===== config.mk =====
export PLATFORM = ihp-sg13g2
export DESIGN_NAME = dino_player_ctrl
export DESIGN_NICKNAME = d
export VERILOG_FILES = /design/src/rtl/dino_pkg.sv /design/src/rtl/dino_anim_timer.sv /design/src/rtl/dino_player_ctrl.sv
export SDC_FILE = /design/constraint.sdc
export NUM_CORES = 1
export LEC_CHECK = 0
export BUFFER_PORTS_ARGS = -buffer_cell sg13g2_buf_1
export CAP_MARGIN = 40
export CORE_MARGIN = 22
export CORE_UTILIZATION = 35
export CTS_BUF_LIST = sg13g2_buf_2 sg13g2_buf_4 sg13g2_buf_8
export DETAILED_ROUTE_END_ITERATION = 12
export SLEW_MARGIN = 10
export SYNTH_ARGS = -nofsm -noshare
export SYNTH_HDL_FRONTEND = slang
export SYNTH_SLANG_ARGS = --single-unit

===== constraint.sdc =====
create_clock -name clk -period 2.29 [get_ports clk]
set_input_delay 0.229 -clock clk [delete_from_list [all_inputs] [get_ports clk]]
set_output_delay 0.229 -clock clk [all_outputs]
set_load 0.1 [all_outputs]

===== src/rtl/dino_pkg.sv =====
// Shared player-state codes used by the player FSM, sprite ROM and
// collision/scoring logic.
package dino_pkg;

  localparam logic [2:0] PS_RESTART   = 3'b000;
  localparam logic [2:0] PS_JUMPING   = 3'b001;
  localparam logic [2:0] PS_RUN_1     = 3'b010;
  localparam logic [2:0] PS_RUN_2     = 3'b011;
  localparam logic [2:0] PS_DUCKING   = 3'b100;
  localparam logic [2:0] PS_GAME_OVER = 3'b101;

  typedef enum logic [2:0] {
    ST_RESTART   = PS_RESTART,
    ST_JUMPING   = PS_JUMPING,
    ST_RUN_1     = PS_RUN_1,
    ST_RUN_2     = PS_RUN_2,
    ST_DUCKING   = PS_DUCKING,
    ST_GAME_OVER = PS_GAME_OVER
  } player_state_e;

endpackage


===== src/rtl/dino_anim_timer.sv =====
// Tick-enabled mod-TICKS counter with synchronous clear.
// Ports: clk, rst (sync, high), en (count step), clr, wrap (last-count step).
module dino_anim_timer #(
  parameter int unsigned TICKS = 4
) (
  input  logic clk,
  input  logic rst,
  input  logic en,
  input  logic clr,
  output logic wrap
);

  localparam int unsigned CW = (TICKS > 1) ? $clog2(TICKS) : 1;
  localparam logic [CW-1:0] LAST = CW'(TICKS - 1);

  logic [CW-1:0] count;

  assign wrap = en && (count == LAST);

  always_ff @(posedge clk) begin
    if (rst) begin
      count <= '0;
    end else if (clr) begin
      count <= '0;
    end else if (en) begin
      count <= wrap ? '0 : count + 1'b1;
    end
  end

endmodule


===== src/rtl/dino_player_ctrl.sv =====
// Dino player FSM: state code, height and airborne flag per game tick.
// Ports: clk, rst, i_game_tick, i_jump, i_duck, i_game_over, i_restart,
// o_player_state, o_player_height, o_airborne. Option: DINO_FAST_FALL_EN.
module dino_player_ctrl
  import dino_pkg::*;
#(
  parameter int unsigned HEIGHT_W   = 6,
  parameter int unsigned JUMP_VEL   = 6,
  parameter int unsigned GRAVITY    = 1,
  parameter int unsigned ANIM_TICKS = 4
) (
  input  logic                clk,
  input  logic                rst,
  input  logic                i_game_tick,
  input  logic                i_jump,
  input  logic                i_duck,
  input  logic                i_game_over,
  input  logic                i_restart,
  output logic [2:0]          o_player_state,
  output logic [HEIGHT_W-1:0] o_player_height,
  output logic                o_airborne
);

  localparam int unsigned VW = HEIGHT_W + 1;
  localparam logic [VW-1:0] JV = VW'(JUMP_VEL);
  localparam logic [VW-1:0] G1 = VW'(GRAVITY);
`ifdef DINO_FAST_FALL_EN
  localparam logic [VW-1:0] G2 = VW'(2 * GRAVITY);
`endif

  player_state_e state_q, state_d;
  logic [HEIGHT_W-1:0] height_q, height_d;
  logic [VW-1:0] vel_q, vel_d;
  logic airborne_q;
  logic anim_en, anim_clr, anim_wrap;
  logic [VW:0] sum;
  logic [VW-1:0] grav;

  dino_anim_timer #(
    .TICKS (ANIM_TICKS)
  ) u_anim (
    .clk  (clk),
    .rst  (rst),
    .en   (anim_en),
    .clr  (anim_clr),
    .wrap (anim_wrap)
  );

  // Height zero-extended, velocity sign-extended: one extra bit
  // keeps the true sum of an unsigned height and signed velocity.
  assign sum = {2'b00, height_q} + {vel_q[VW-1], vel_q};

`ifdef DINO_FAST_FALL_EN
  assign grav = i_duck ? G2 : G1;
`else
  assign grav = G1;
`endif

  always_comb begin
    state_d  = state_q;
    height_d = height_q;
    vel_d    = vel_q;
    anim_en  = 1'b0;
    anim_clr = 1'b0;
    if (i_game_over) begin
      state_d = ST_GAME_OVER;
    end else if (state_q == ST_GAME_OVER) begin
      if (i_restart) begin
        state_d  = ST_RESTART;
        height_d = '0;
        vel_d    = '0;
        anim_clr = 1'b1;
      end
    end else if (i_game_tick) begin
      unique case (state_q)
        ST_RESTART: begin
          state_d  = ST_RUN_1;
          anim_clr = 1'b1;
        end
        ST_RUN_1, ST_RUN_2: begin
          if (i_jump) begin
            state_d  = ST_JUMPING;
            vel_d    = JV;
            height_d = '0;
          end else if (i_duck) begin
            state_d = ST_DUCKING;
          end else begin
            anim_en = 1'b1;
            if (anim_wrap) begin
              state_d = (state_q == ST_RUN_1) ? ST_RUN_2 : ST_RUN_1;
            end
          end
        end
        ST_DUCKING: begin
          if (i_jump) begin
            state_d  = ST_JUMPING;
            vel_d    = JV;
            height_d = '0;
          end else if (!i_duck) begin
            state_d  = ST_RUN_1;
            anim_clr = 1'b1;
          end
        end
        ST_JUMPING: begin
          // Negative or zero sum means touchdown.
          if (sum[VW] || sum == '0) begin
            state_d  = ST_RUN_1;
            height_d = '0;
            vel_d    = '0;
            anim_clr = 1'b1;
          end else begin
            height_d = sum[HEIGHT_W] ? '1 : sum[HEIGHT_W-1:0];
            vel_d    = vel_q - grav;
          end
        end
        default: state_d = state_q;
      endcase
    end
  end

  always_ff @(posedge clk) begin
    if (rst) begin
      state_q    <= ST_RESTART;
      height_q   <= '0;
      vel_q      <= '0;
      airborne_q <= 1'b0;
    end else begin
      state_q    <= state_d;
      height_q   <= height_d;
      vel_q      <= vel_d;
      airborne_q <= (state_d == ST_JUMPING);
    end
  end

  assign o_player_state  = state_q;
  assign o_player_height = height_q;
  assign o_airborne      = airborne_q;

endmodule


==> flow_results.org, run 1 <==
** Status
- Status :: finished clean

** Placement
- Total half-perimeter wirelength after legalization and detailed placement :: 4480 µm
- Instance count after placement with tap cells included :: 276
- The count of buffers added on input and output ports is 16.
- Routability-driven placement finished with a final weighted congestion of around 0.48.

** Timing
- The number of max-fanout violations in the final report was 0.
- Final critical delay including setup and external delays :: around 2100 ps
- Number of setup violations in the final report :: 0
- The number of hold violations in the final report is 0.
- Setup repair after global routing missed its margin :: false
- Between clock sinks in the finished design, the worst skew comes to roughly 7.4 ps.
- The final critical path takes up between 90% and 100% of the cycle.
- Static timing analysis puts the maximum clock frequency at about 480 MHz.
- Slew headroom :: between 80% and 90%
- Transition time at the pin with the least slew margin :: 422 ps
- Final number of max-transition violations :: 0
- In the final timing run, aggregate negative setup slack is 0 ps.

** Route
- Detailed-router iteration count before antenna repair :: 4
- Dividing the detail-routed wire length by the instance count gives approximately 20 µm.
- For this block, the via count after detailed routing is ~1700.
- Detail Route Antenna Nets :: 0
- The final layout contains routed wiring with a total length of about 5700 µm.
- Vias per Instance :: roughly 6.1
- DRC violation count after routing :: 0
- Starting DRC count in detailed routing :: 85

** GRT
- Entering global routing, the biggest net connects 9 pins.
- Tot GR Track Use :: approximately 4.5%
- GR Layer Usage Metal4 :: 0%
- After global routing the overflow that remains totals 0.
- The initial antenna violation count was 0.
- Via count of the first global-routing pass :: 1655
- Metal2 track demand over resource in global routing :: between 10% and 20%
- Global-route wire length before repair :: 9470 µm
- Metal3 usage in global routing :: 7.11%
- The layer flagged by global routing as most heavily used is Metal2.

** Clock network
- Root Buffer :: sg13g2_buf_4
- Post-CTS timing repair inserted 0 buffers for setup.
- Buffers inserted to repair hold after CTS numbered 0.
- TritonCTS built the clock tree.
- Total clock buffers created by CTS :: 5
- The clock tree synthesis step divided the H-tree into 2 levels.
- Clk pin slew, worst setup/hold paths :: around 40 ps
- Number of buffers between clock root and the deepest sink :: 2
- Gates resized during post-CTS repair numbered 0.
- Clock sink count :: 19
- Clock latency on the worst-skew pair, taken at its later pin, is 190 ps.

** Setup path
- Termination of the worst setup path :: o_player_state[1]
- Cell breakdown of the critical path :: or2_1 > a221oi_1 > o21ai_1 > a221oi_1 > buf_1 > nor2b_1 > o21ai_1 > a21oi_2 > and2_1 > nor4_2
- The startpoint identified for the worst register-to-register timing path is vel_q[1].
- STA classifies the critical path endpoint as a flop.
- Setup slack on the worst reg-to-reg path comes out at 200 ps.
- Class of the most critical setup path :: reg -> reg
- Data arrives at the worst endpoint at between 2000 and 2500 ps.
- The number of cells on the worst reg-to-reg path is 10.
- Startpoint of the most critical setup path :: vel_q[1]
- The largest individual stage delay along the critical path comes from the cell sg13g2_a221oi_1.
- Slowest cell delay on critical path :: between 300 and 400 ps
- Worst-path maximum fanout :: 8
- For the worst setup path, the data required time is about 2400 ps.
- Sort of element at the start of the critical path :: flop
- The worst register-to-register path ends at o_player_state[1].

** Die
- For this configuration, the core starts out at a cell density of 35.7%.
- Die Footprint :: approximately 0.019 mm²
- The floorplan step set the die width to ~140 µm.
- Pin placement for this block handled 17 I/O pins.
- Measured along the y axis, the die boundary spans roughly 140 µm.
- The flow inserted 0 tap cells.
- Number of rows created at floorplan :: 24
- Placeable core region :: just over 0.008 mm²

** Synthesis
- The synthesized design contains 19 register bits.
- In this run the biggest area consumer among cell types represents 31.3% of the synthesized area.
- Synthesis produced 241 cells.
- For this run, the number of Yosys warnings is 1.
- Distinct cell type count of the synthesized netlist :: 28
- The average instance in the mapped netlist occupies between 10 and 15 µm².
- Leading cell types by total area after synthesis :: sg13g2_dfrbpq_1 31%, sg13g2_o21ai_1 9.5%, sg13g2_nor2_1 6.6%
- Summing the sequential cell areas from Yosys gives between 30% and 40% of the chip area.
- The mapped netlist covers between 0.002 and 0.003 mm².
- The largest total area in the synthesized netlist belongs to sg13g2_dfrbpq_1.

** Worst hold path
- The path class of the tightest hold or removal check is in -> reg.

** Layout
- Area Growth Syn to Fin :: 11.0%
- Fraction of layout cells with a size suffix above 1 :: 2.84%
- The number of antenna diodes in the final layout is 0.
- At the end of the flow, the number of nets in the layout was 290.
- Number of cells in the finished layout apart from fillers :: 282
- End-of-flow core utilization :: 39.7%

** Pwr
- Across the VDD grid, the largest voltage drop is 2.82 mV.
- Pwr/cell area :: about 320 mW/mm²
- For this design the static power due to leakage is between 0.3 and 0.4 µW.

** Run
- Across the run, the number of max-cap violations was 0.
==> cells in the mapped netlist (all sizes together) <==
library cell  instances
nand3b                6
buf                  13
nor4                  2
nor2b                 7
nand4                 4
nor3                  9
nand3                12
or2                   4
and2                  9
a21o                  4
a22oi                10
or3                   1
inv                  14
and3                  1
nand2b                5
nand2                23
nor2                 28
a21oi                20
xor2                  3
xnor2                 8
o21ai                31
dfrbpq               19
tiehi                 1
a221oi                7
==> final cells by class <==
cell class	instances	area, µm²
flip-flops and latches	19	931
clock buffers	5	72.6
multi-input cells	194	1860
repair buffers	30	218
fillers	562	5020
inverters	14	76.2
tie cells	19	138
clock inverters	1	5.44
==> layout by cell type (no fill, tap or decap), types with 3 or more instances in the layout <==
cell type,count
sg13g2_nand3_1,12
sg13g2_buf_4,5
sg13g2_o21ai_1,31
sg13g2_nor3_1,9
sg13g2_xor2_1,3
sg13g2_inv_1,15
sg13g2_tiehi,19
sg13g2_a21oi_1,19
sg13g2_a21o_1,4
sg13g2_nand4_1,4
sg13g2_dfrbpq_1,19
sg13g2_buf_1,30
sg13g2_or2_1,4
sg13g2_nor2b_1,7
sg13g2_nand2b_1,5
sg13g2_xnor2_1,8
sg13g2_nor2_1,27
sg13g2_and2_1,9
sg13g2_a22oi_1,10
sg13g2_nand3b_1,6
sg13g2_a221oi_1,7
sg13g2_nand2_1,23
==> cell families after synthesis <==
logic type | Yosys count | share of synthesized area, %
and+or+nand+nor | 111 | 32.6
xor gates and xnor gates | 11 | 5.37
buffers and inverters | 27 | 5.92
DFF | 19 | 31.3
other | 1 | 0.244
AOI/OAI and AO/OA | 72 | 24.5
==> layer usage <==
metal | share of wire [%] | wire, µm
Metal5 | 0 | 0
Metal2 | 53 | 3060
Metal4 | 2.5 | 141
Metal3 | 44 | 2530
==> report_power, final <==
| group | total, µW | internal, µW | switching [µW] |
|---|---|---|---|
| Sequential | 520 | 491 | 29.0 |
| Clock | 160 | 81.6 | 77.7 |
| Combinational | 376 | 123 | 253 |
==> sequential cells by signal, indices dropped and copies added (netlist names) <==
register / cells
vel_q: 7
o_player_state: 3
o_player_height: 6
o_airborne: 1
u_anim.count: 2
==> metrics by stage <==
stage	setup slack (ps)	hold WS (ps)	instance area [µm²]	power, µW
final	197	240	3300	1060
after global routing	32.4	224	3300	1120
after CTS	229	227	3300	1060
after detailed placement	246	325	3220	899
after global placement	286	319	3220	895
after floorplan	260	286	3100	817
==> worst max-delay path, delay by kind of cell, from the launching register on <==
| kind | cells | cell delay, ps |
|---|---|---|
| buffers and inverters | 1 | 240 |
| AOI/OAI and AO/OA | 5 | 1070 |
| DFF | 1 | 240 |
| and+or+nand+nor | 4 | 410 |
==> worst min path at each step <==
stage	depth (start not counted)	startpoint	end
floorplan	1	i_game_over	o_player_state[1]
global placement	2	u_anim.count[0]	u_anim.count[0]
detailed placement	2	u_anim.count[0]	u_anim.count[0]
CTS	2	i_game_over	o_player_state[1]
global route	2	i_game_over	o_player_state[1]
finish	2	i_game_over	o_player_state[1]
Power figures use the tool's default switching activity.
==> run 2, diff against run 1 <==
--- a/config.mk
+++ b/config.mk
@@ -11,6 +11,7 @@
 export CORE_UTILIZATION = 35
 export CTS_BUF_LIST = sg13g2_buf_2 sg13g2_buf_4 sg13g2_buf_8
 export DETAILED_ROUTE_END_ITERATION = 12
+export REMOVE_ABC_BUFFERS = 1
 export SLEW_MARGIN = 10
 export SYNTH_ARGS = -nofsm -noshare
 export SYNTH_HDL_FRONTEND = slang
==> run 2 against run 1 <==
  * Core utilization increased by 0.087 points
  * Cell count rose by 0.35%
  * Sequential power about the same
  * Critical path depth is the same
  * Global-route usage grew 0.12 points
  * Routed wire length is 3.2% higher
  * Clock power about the same
  * Via count shrank 1.0%
  * Total power about the same
  * First-iteration DRC count up 21%
  * Register-to-register slack barely moved
  * Critical endpoint unchanged
  * Largest cell class unchanged
  * Largest power group unchanged
  * Highest routed layer unchanged
==> flow_results.org, run 2 (synthesized netlist as in run 1, its figures left out) <==
** Status
- Status: finished clean (unchanged).

** Clock network
- Root Buffer :: sg13g2_buf_4 (unchanged)
- The clock sink count came to 19 (unchanged).
- The number of hold-repair buffers added at the cts stage is 0 (unchanged).
- The setup fix buffers added after clock tree synthesis is 0 (unchanged).
- The clock transition at the registers of the reported paths was 50 ps (was 40 ps).
- The number of buffers added by the clock tree synthesis step is 5 (unchanged).
- The post-cts gate resize count is 0 (unchanged).
- Number of buffers between clock root and the deepest sink :: 2 (unchanged)
- Clock tree from TritonCTS :: built (unchanged)
- CTS HTree Levels :: 2 (unchanged)
- Clock latency reported for the late side of the worst-skew pair :: 190 ps (about the same)

** Timing
- The number of endpoints failing setup at the final stage is 0 (unchanged).
- Achievable Freq :: 477 MHz (was 478 MHz)
- Number of hold-slack violations in the final timing report :: 0 (unchanged)
- Transition time at the pin with the least slew margin :: 423 ps (was 422 ps)
- Slew headroom :: 83.1% (was 83.2%)
- Pins over their fanout limit :: 0 (unchanged)
- The post-route setup TNS is 0 ps (unchanged).
- Final critical delay including setup and external delays :: 2100 ps (was 2090 ps)
- The post-route fraction of the period consumed by the critical path came to 91.6% (was 91.4%).
- Final number of max-transition violations :: 0 (unchanged)
- Setup repair after global routing missed its margin: false (unchanged).
- The largest clock skew in the final design was 8.18 ps (was 7.37 ps).

** Route
- Metal2 layer wirelength in the final routing :: 3010 µm (was 3060 µm)
- Total vias in the final route :: 1690 (was 1707)
- Detail Route Antenna Nets :: 0 (unchanged)
- Routed length per instance :: 20.9 µm (was 20.3 µm)
- The routed wire length came to 5920 µm (was 5730 µm).
- The DRC violations left was 0 (unchanged).
- Uppermost signal routing layer after detailed routing :: Metal4 (unchanged)
- The amount of wire on Metal4 after detailed routing was 271 µm (was 141 µm).
- The total iterations of the first detailed-routing run is 4 (unchanged).
- Vias per Instance :: 5.97 (was 6.05)
- The detailed-routed wire length on Metal3 came to 2630 µm (was 2530 µm).
- The iteration-0 DRC count of the detailed router was 103 (was 85).

** GRT
- The total congestion overflow came to 0 (unchanged).
- The via count of the first global-routing pass was 1657 (was 1655).
- Pin count of the biggest net entering global routing :: 9 (unchanged)
- The first-pass GRT wire length is 9560 µm (was 9470 µm).
- The overall routing resource usage is 4.62% (was 4.50%).
- Initial antenna violation count :: 0 (unchanged)

** Die
- Initial Utilization :: 35.7% (unchanged)
- The horizontal extent of the die was 136 µm (unchanged).
- The count of standard-cell rows is 24 (unchanged).
- Height of the chip :: 136 µm (unchanged)
- The die outline area came to 0.0185 mm² (unchanged).
- Placeable core region :: 0.00832 mm² (unchanged)
- I/O pin total :: 17 (unchanged)
- The inserted tap cell count is 0 (unchanged).

** Layout
- End-of-flow core utilization :: 39.7% (about the same)
- Number of nets in the layout :: 291 (was 290)
- Highest-count cells in the layout ignoring fill and taps: 31 x sg13g2_o21ai_1, 31 x sg13g2_buf_1, 27 x sg13g2_nor2_1 (was 31 x sg13g2_o21ai_1, 30 x sg13g2_buf_1, 27 x sg13g2_nor2_1).
- The layout filler cell count is 557 (was 562).
- The ratio of cells with drive above 1 in the final layout is 2.83% (was 2.84%).
- Diodes inserted :: 0 (unchanged)
- The number of flip-flops under the largest register name is 7 (unchanged).
- Largest reg by FF count :: vel_q (unchanged)
- The count of non-filler cells in the finished layout came to 283 (was 282).
- Area Growth Syn to Fin :: 11.2% (was 11.0%)

** Setup path
- Count of buffer and inverter cells on the critical path :: 1 (unchanged)
- Cell breakdown of the critical path :: or2_1 > a221oi_1 > o21ai_1 > a221oi_1 > buf_1 > nor2b_1 > o21ai_1 > a21oi_2 > and2_1 > nor4_2 (unchanged)
- Worst r2r path cells :: 10 (unchanged)
- The kind of end point of the critical path is a flop (unchanged).
- The critical path startpoint category is a flop (unchanged).
- Slowest library cell on the worst path :: sg13g2_a221oi_1 (unchanged)
- Slowest cell delay on critical path :: 370 ps (about the same)
- The required arrival time at the worst endpoint was 2340 ps (was 2350 ps).
- The biggest fanout along the worst timing path came to 8 (unchanged).
- Cell family with most CP delay :: compound AO/OA/AOI/OAI gates (unchanged)
- The number of cells on the critical path is 10 (unchanged).
- Class of the most critical setup path :: reg -> reg (unchanged)
- The arrival time of data at the critical path endpoint was 2150 ps (about the same).

** Placement
- Routability-driven placement congestion ratio :: 0.486 (was 0.483)
- Total half-perimeter wirelength after legalization and detailed placement :: 4630 µm (was 4480 µm)
- The number of buffer cells added on primary ports was 16 (unchanged).
- Instance count after placement with tap cells included :: 277 (was 276)

** Pwr
- Worst IR drop on VDD :: 2.26 mV (was 2.82 mV)
- The power density of the placed cells came to 319 mW/mm² (was 320 mW/mm²).
- The leakage power came to 0.317 µW (was 0.318 µW).
- Total power after layout :: 1060 µW (about the same)

** Run
- Total of max-cap violations :: 0 (unchanged)

** Worst hold path
- Number of stages on the worst hold path :: 2 (unchanged)
- Path class of the lowest-slack min-delay path :: in -> reg (unchanged)
==> run 2: cell count changes in the layout (fill, tap and decap cells not counted), sizes merged <==
cell	delta
buf	+1
==> run 2: stage by stage <==
stage                     cell area, µm²  hold WS (ps)  worst slack [ps]
after detailed placement            3230           318               235
after global placement              3230           320               310
final                               3310           163               192
after global routing                3310           154              34.3
after floorplan                     3000           282              15.0
after CTS                           3310           157               208
==> run 2: where the power goes <==
part	total [µW]	internal [µW]	switching, µW
clock	161	81.6	79.1
combinational	372	123	249
sequential	522	491	31.2
total	1060	696	359
==> run 2: worst paths after layout <==
kind / slack, ps / from / endpoint
worst max-delay path: 190 / vel_q[1] / o_player_state[1]
worst min-delay path: 160 / rst / o_player_state[2]
worst max register to register: 190 / vel_q[1] / o_player_state[1]
worst min register to register: 330 / u_anim.count[0] / u_anim.count[0]
==> run 2: area by class of cell <==
cell class	instances	area (µm²)	share of cell area, %
Clock buffer	5	72.6	2.20
Clock inverter	1	5.44	0.165
Inverter	14	76.2	2.31
Multi-Input combinational cell	194	1860	56.2
Sequential cell	19	931	28.2
Tie cell	19	138	4.17
Timing Repair Buffer	31	225	6.81
==> run 2: per-layer routing <==
layer   vias up  global-route usage (%)
Metal5        -                       0
Metal4        0                   0.158
Metal3       45                    6.99
Metal2      724                    12.0
Metal1      921                       -
==> run 3, diff against run 2 <==
--- a/config.mk
+++ b/config.mk
@@ -5,12 +5,13 @@
 export SDC_FILE = /design/constraint.sdc
 export NUM_CORES = 1
 export LEC_CHECK = 0
-export BUFFER_PORTS_ARGS = -buffer_cell sg13g2_buf_1
+export BUFFER_PORTS_ARGS = -buffer_cell sg13g2_buf_2
 export CAP_MARGIN = 40
 export CORE_MARGIN = 22
 export CORE_UTILIZATION = 35
 export CTS_BUF_LIST = sg13g2_buf_2 sg13g2_buf_4 sg13g2_buf_8
 export DETAILED_ROUTE_END_ITERATION = 12
+export PLACE_DENSITY_LB_ADDON = 0.15
 export REMOVE_ABC_BUFFERS = 1
 export SLEW_MARGIN = 10
 export SYNTH_ARGS = -nofsm -noshare
==> run 3 against run 2 <==
  * Non-clock buffer count rose by 1
  * Critical path type unchanged
  * Final area rose by 1.2%
  * Total power rose by 0.88%
  * Setup slack improved by 87 ps
  * Core utilization rose by 0.46 points
==> flow_results.org, run 3 (synthesized netlist as in run 1, its figures left out) <==
** Layout
- The summed area of non-filler cells in the final layout was 0.00334 mm² (was 0.00331 mm²).
- Fillcell total :: 561 (was 557)
- Largest reg by FF count :: vel_q (unchanged)
- Diodes inserted :: 0 (unchanged)
- The final-stage net count came to 292 (was 291).
- Highest-count cells in the layout ignoring fill and taps: 31 x sg13g2_o21ai_1, 27 x sg13g2_nor2_1, 23 x sg13g2_nand2_1 (was 31 x sg13g2_o21ai_1, 31 x sg13g2_buf_1, 27 x sg13g2_nor2_1).
- Leading cell type in the layout, fill and taps excluded :: sg13g2_o21ai_1
- The ratio of cells with drive above 1 in the final layout is 8.80% (was 2.83%).
- The number of flip-flops under the largest register name was 7 (unchanged).
- The count of non-filler cells in the finished layout was 284 (was 283).
- Area Growth Syn to Fin :: 12.5% (was 11.2%)

** Route
- The average wire per standard cell was 20.7 µm (was 20.9 µm).
- The iteration-0 DRC count of the detailed router came to 40 (was 103).
- Total vias in the final route :: 1705 (was 1690)
- The final antenna-violating net count was 0 (unchanged).
- The routed wire length is 5890 µm (was 5920 µm).
- DRC violation count after routing :: 0 (unchanged)
- Detailed-router iteration count before antenna repair :: 4 (unchanged)
- The via density per instance is 6.00 (was 5.97).

** Timing
- Final number of max-transition violations :: 0 (unchanged)
- The slack of the critical path came to 279 ps (was 192 ps).
- The final critical path time including I/O delays and setup came to 2010 ps (was 2100 ps).
- The post-route fraction of the period consumed by the critical path is 87.8% (was 91.6%).
- The largest clock skew in the final design was 8.55 ps (was 8.18 ps).
- The slew at the pin closest to its max-slew limit came to 359 ps (was 423 ps).
- The number of max-fanout violations in the final report came to 0 (unchanged).
- The number of endpoints failing setup at the final stage was 0 (unchanged).
- Number of hold-slack violations in the final timing report :: 0 (unchanged)
- Achievable Freq :: 497 MHz (was 477 MHz)
- Slew headroom :: 85.7% (was 83.1%)
- Total negative setup slack :: 0 ps (unchanged)
- Setup repair after global routing missed its margin :: false (unchanged)
- The final worst hold slack is 186 ps (was 163 ps).

** Setup path
- The length in cells of the worst reg-to-reg path is 11 (was 10).
- The critical path startpoint category is a flop (unchanged).
- Slowest library cell on the worst path :: sg13g2_a221oi_1 (unchanged)
- The biggest fanout along the worst timing path is 8 (unchanged).
- The number of cells on the critical path is 11 (was 10).
- The kind of end point of the critical path is a flop (unchanged).
- Class of the most critical setup path :: reg -> reg (unchanged)
- The arrival time of data at the critical path endpoint was 2080 ps (was 2150 ps).
- FF-to-FF Start :: vel_q[1] (unchanged)
- Cell breakdown of the critical path :: or2_1 > a221oi_1 > o21ai_1 > a221oi_1 > buf_2 > buf_1 > nor2b_1 > o21ai_1 > a21oi_2 > and2_1 > nor4_2 (was or2_1 > a221oi_1 > o21ai_1 > a221oi_1 > buf_1 > nor2b_1 > o21ai_1 > a21oi_2 > and2_1 > nor4_2)
- Slowest cell delay on critical path :: 320 ps (was 370 ps)
- The largest delay contributor family on the critical path is compound AO/OA/AOI/OAI gates (unchanged).
- Startpoint of the most critical setup path :: vel_q[1] (unchanged)
- Data required time of the worst path :: 2360 ps (was 2340 ps)
- The number of buffers and inverters on the critical path came to 2 (was 1).

** GRT
- The via count of the first global-routing pass is 1739 (was 1657).
- Global-route wire length before repair :: 9660 µm (was 9560 µm)
- The overall routing resource usage is 4.66% (was 4.62%).
- Leftover overflow at the end of global routing :: 0 (unchanged)
- The initial antenna violation count was 0 (unchanged).
- The maximum number of pins on one net before global-route repair is 9 (unchanged).

** Die
- The vertical die dimension was 136 µm (unchanged).
- The starting density of the core came to 35.7% (unchanged).
- The die outline area was 0.0185 mm² (unchanged).
- The count of standard-cell rows is 24 (unchanged).
- The I/O pin count is 17 (unchanged).
- The inserted tap cell count is 0 (unchanged).
- Placeable core region :: 0.00832 mm² (unchanged)
- The horizontal extent of the die came to 136 µm (unchanged).

** Pwr
- The combinational cell fraction of total power was 35.3% (about the same).
- Pwr/cell area :: 318 mW/mm² (was 319 mW/mm²)
- Internal power contribution :: 699 µW (was 696 µW)
- Sequential fraction of design power :: 49.1% (was 49.5%)
- Fraction of power spent switching nets :: 34.2% (was 34.0%)
- The maximum vdd ir drop was 2.04 mV (was 2.26 mV).
- Clock power frac :: 15.6% (was 15.3%)
- The net switching power of the design came to 365 µW (was 359 µW).
- The leakage power came to 0.315 µW (was 0.317 µW).

** Placement
- Number of port buffers :: 16 (unchanged)
- The global placer's final weighted congestion was 0.453 (was 0.486).
- The worst setup slack after placement is 228 ps (was 235 ps).
- Instance count after placement with tap cells included :: 277 (unchanged)
- Cell area after placement :: 0.00326 mm² (was 0.00323 mm²)
- Total half-perimeter wirelength after legalization and detailed placement :: 4610 µm (was 4630 µm)

** Clock network
- Clock latency reported for the late side of the worst-skew pair :: 190 ps (about the same)
- The number of buffers on the longest clock path is 2 (unchanged).
- Total clock buffers created by CTS :: 5 (unchanged)
- CTS HTree Levels :: 2 (unchanged)
- Clock sink count :: 19 (unchanged)
- Clock tree from TritonCTS :: built (unchanged)
- The buffer type at the clock tree root is sg13g2_buf_4 (unchanged).
- The number of hold-repair buffers added at the cts stage was 0 (unchanged).
- The clock transition at the registers of the reported paths came to 50 ps (about the same).

** Run
- Total of max-cap violations :: 0 (unchanged)

** Worst hold path
- Path class of the lowest-slack min-delay path :: in -> reg (unchanged)
- Startpoint of the most critical hold path :: i_game_over (was rst)
- Number of stages on the worst hold path :: 2 (unchanged)

** Status
- Status: finished clean (unchanged).
[run 3: timing repair]
action / in CTS / in global routing
setup buffers: 0 / 1
endpoints found under the setup margin: 0 / 3
resized for setup: 0 / 0
[run 3: routing by layer]
metal / vias up / wire, µm / track usage (%)
Metal5: - / 0 / 0
Metal4: 0 / 105 / 0
Metal1: 928 / - / -
Metal2: 752 / 3060 / 11.2
Metal3: 25 / 2730 / 7.82
[run 3: cell type report]
type | count | area, µm² | share of cell area (%)
clock buffer | 5 | 72.6 | 2.17
multi-input combinational | 194 | 1860 | 55.6
clock inverter | 1 | 5.44 | 0.163
sequential | 19 | 931 | 27.8
timing repair buffer | 32 | 263 | 7.87
inverter | 14 | 76.2 | 2.28
tie | 19 | 138 | 4.12
[run 3: metrics by stage]
step                      power, µW  util, %
after detailed placement        903     39.2
after floorplan                 805        -
after CTS                      1070     40.1
after global placement          909     39.2
final                          1060     40.2
after global routing           1130     40.2
[run 3: power groups by stage]
stage	clock [µW]	combinational (µW)	sequential (µW)
global route	186	416	527
floorplan	0	231	574
finish	166	376	523
CTS	171	376	523
detailed placement	0	375	529
global placement	0	380	530
[run 3: path summary, 6_finish.rpt]
check	end	slack, ps
worst max-delay path	o_player_state[1]	280
worst min-delay path	o_player_state[1]	190
worst max register to register	o_player_state[1]	280
worst min register to register	o_player_height[5]	330
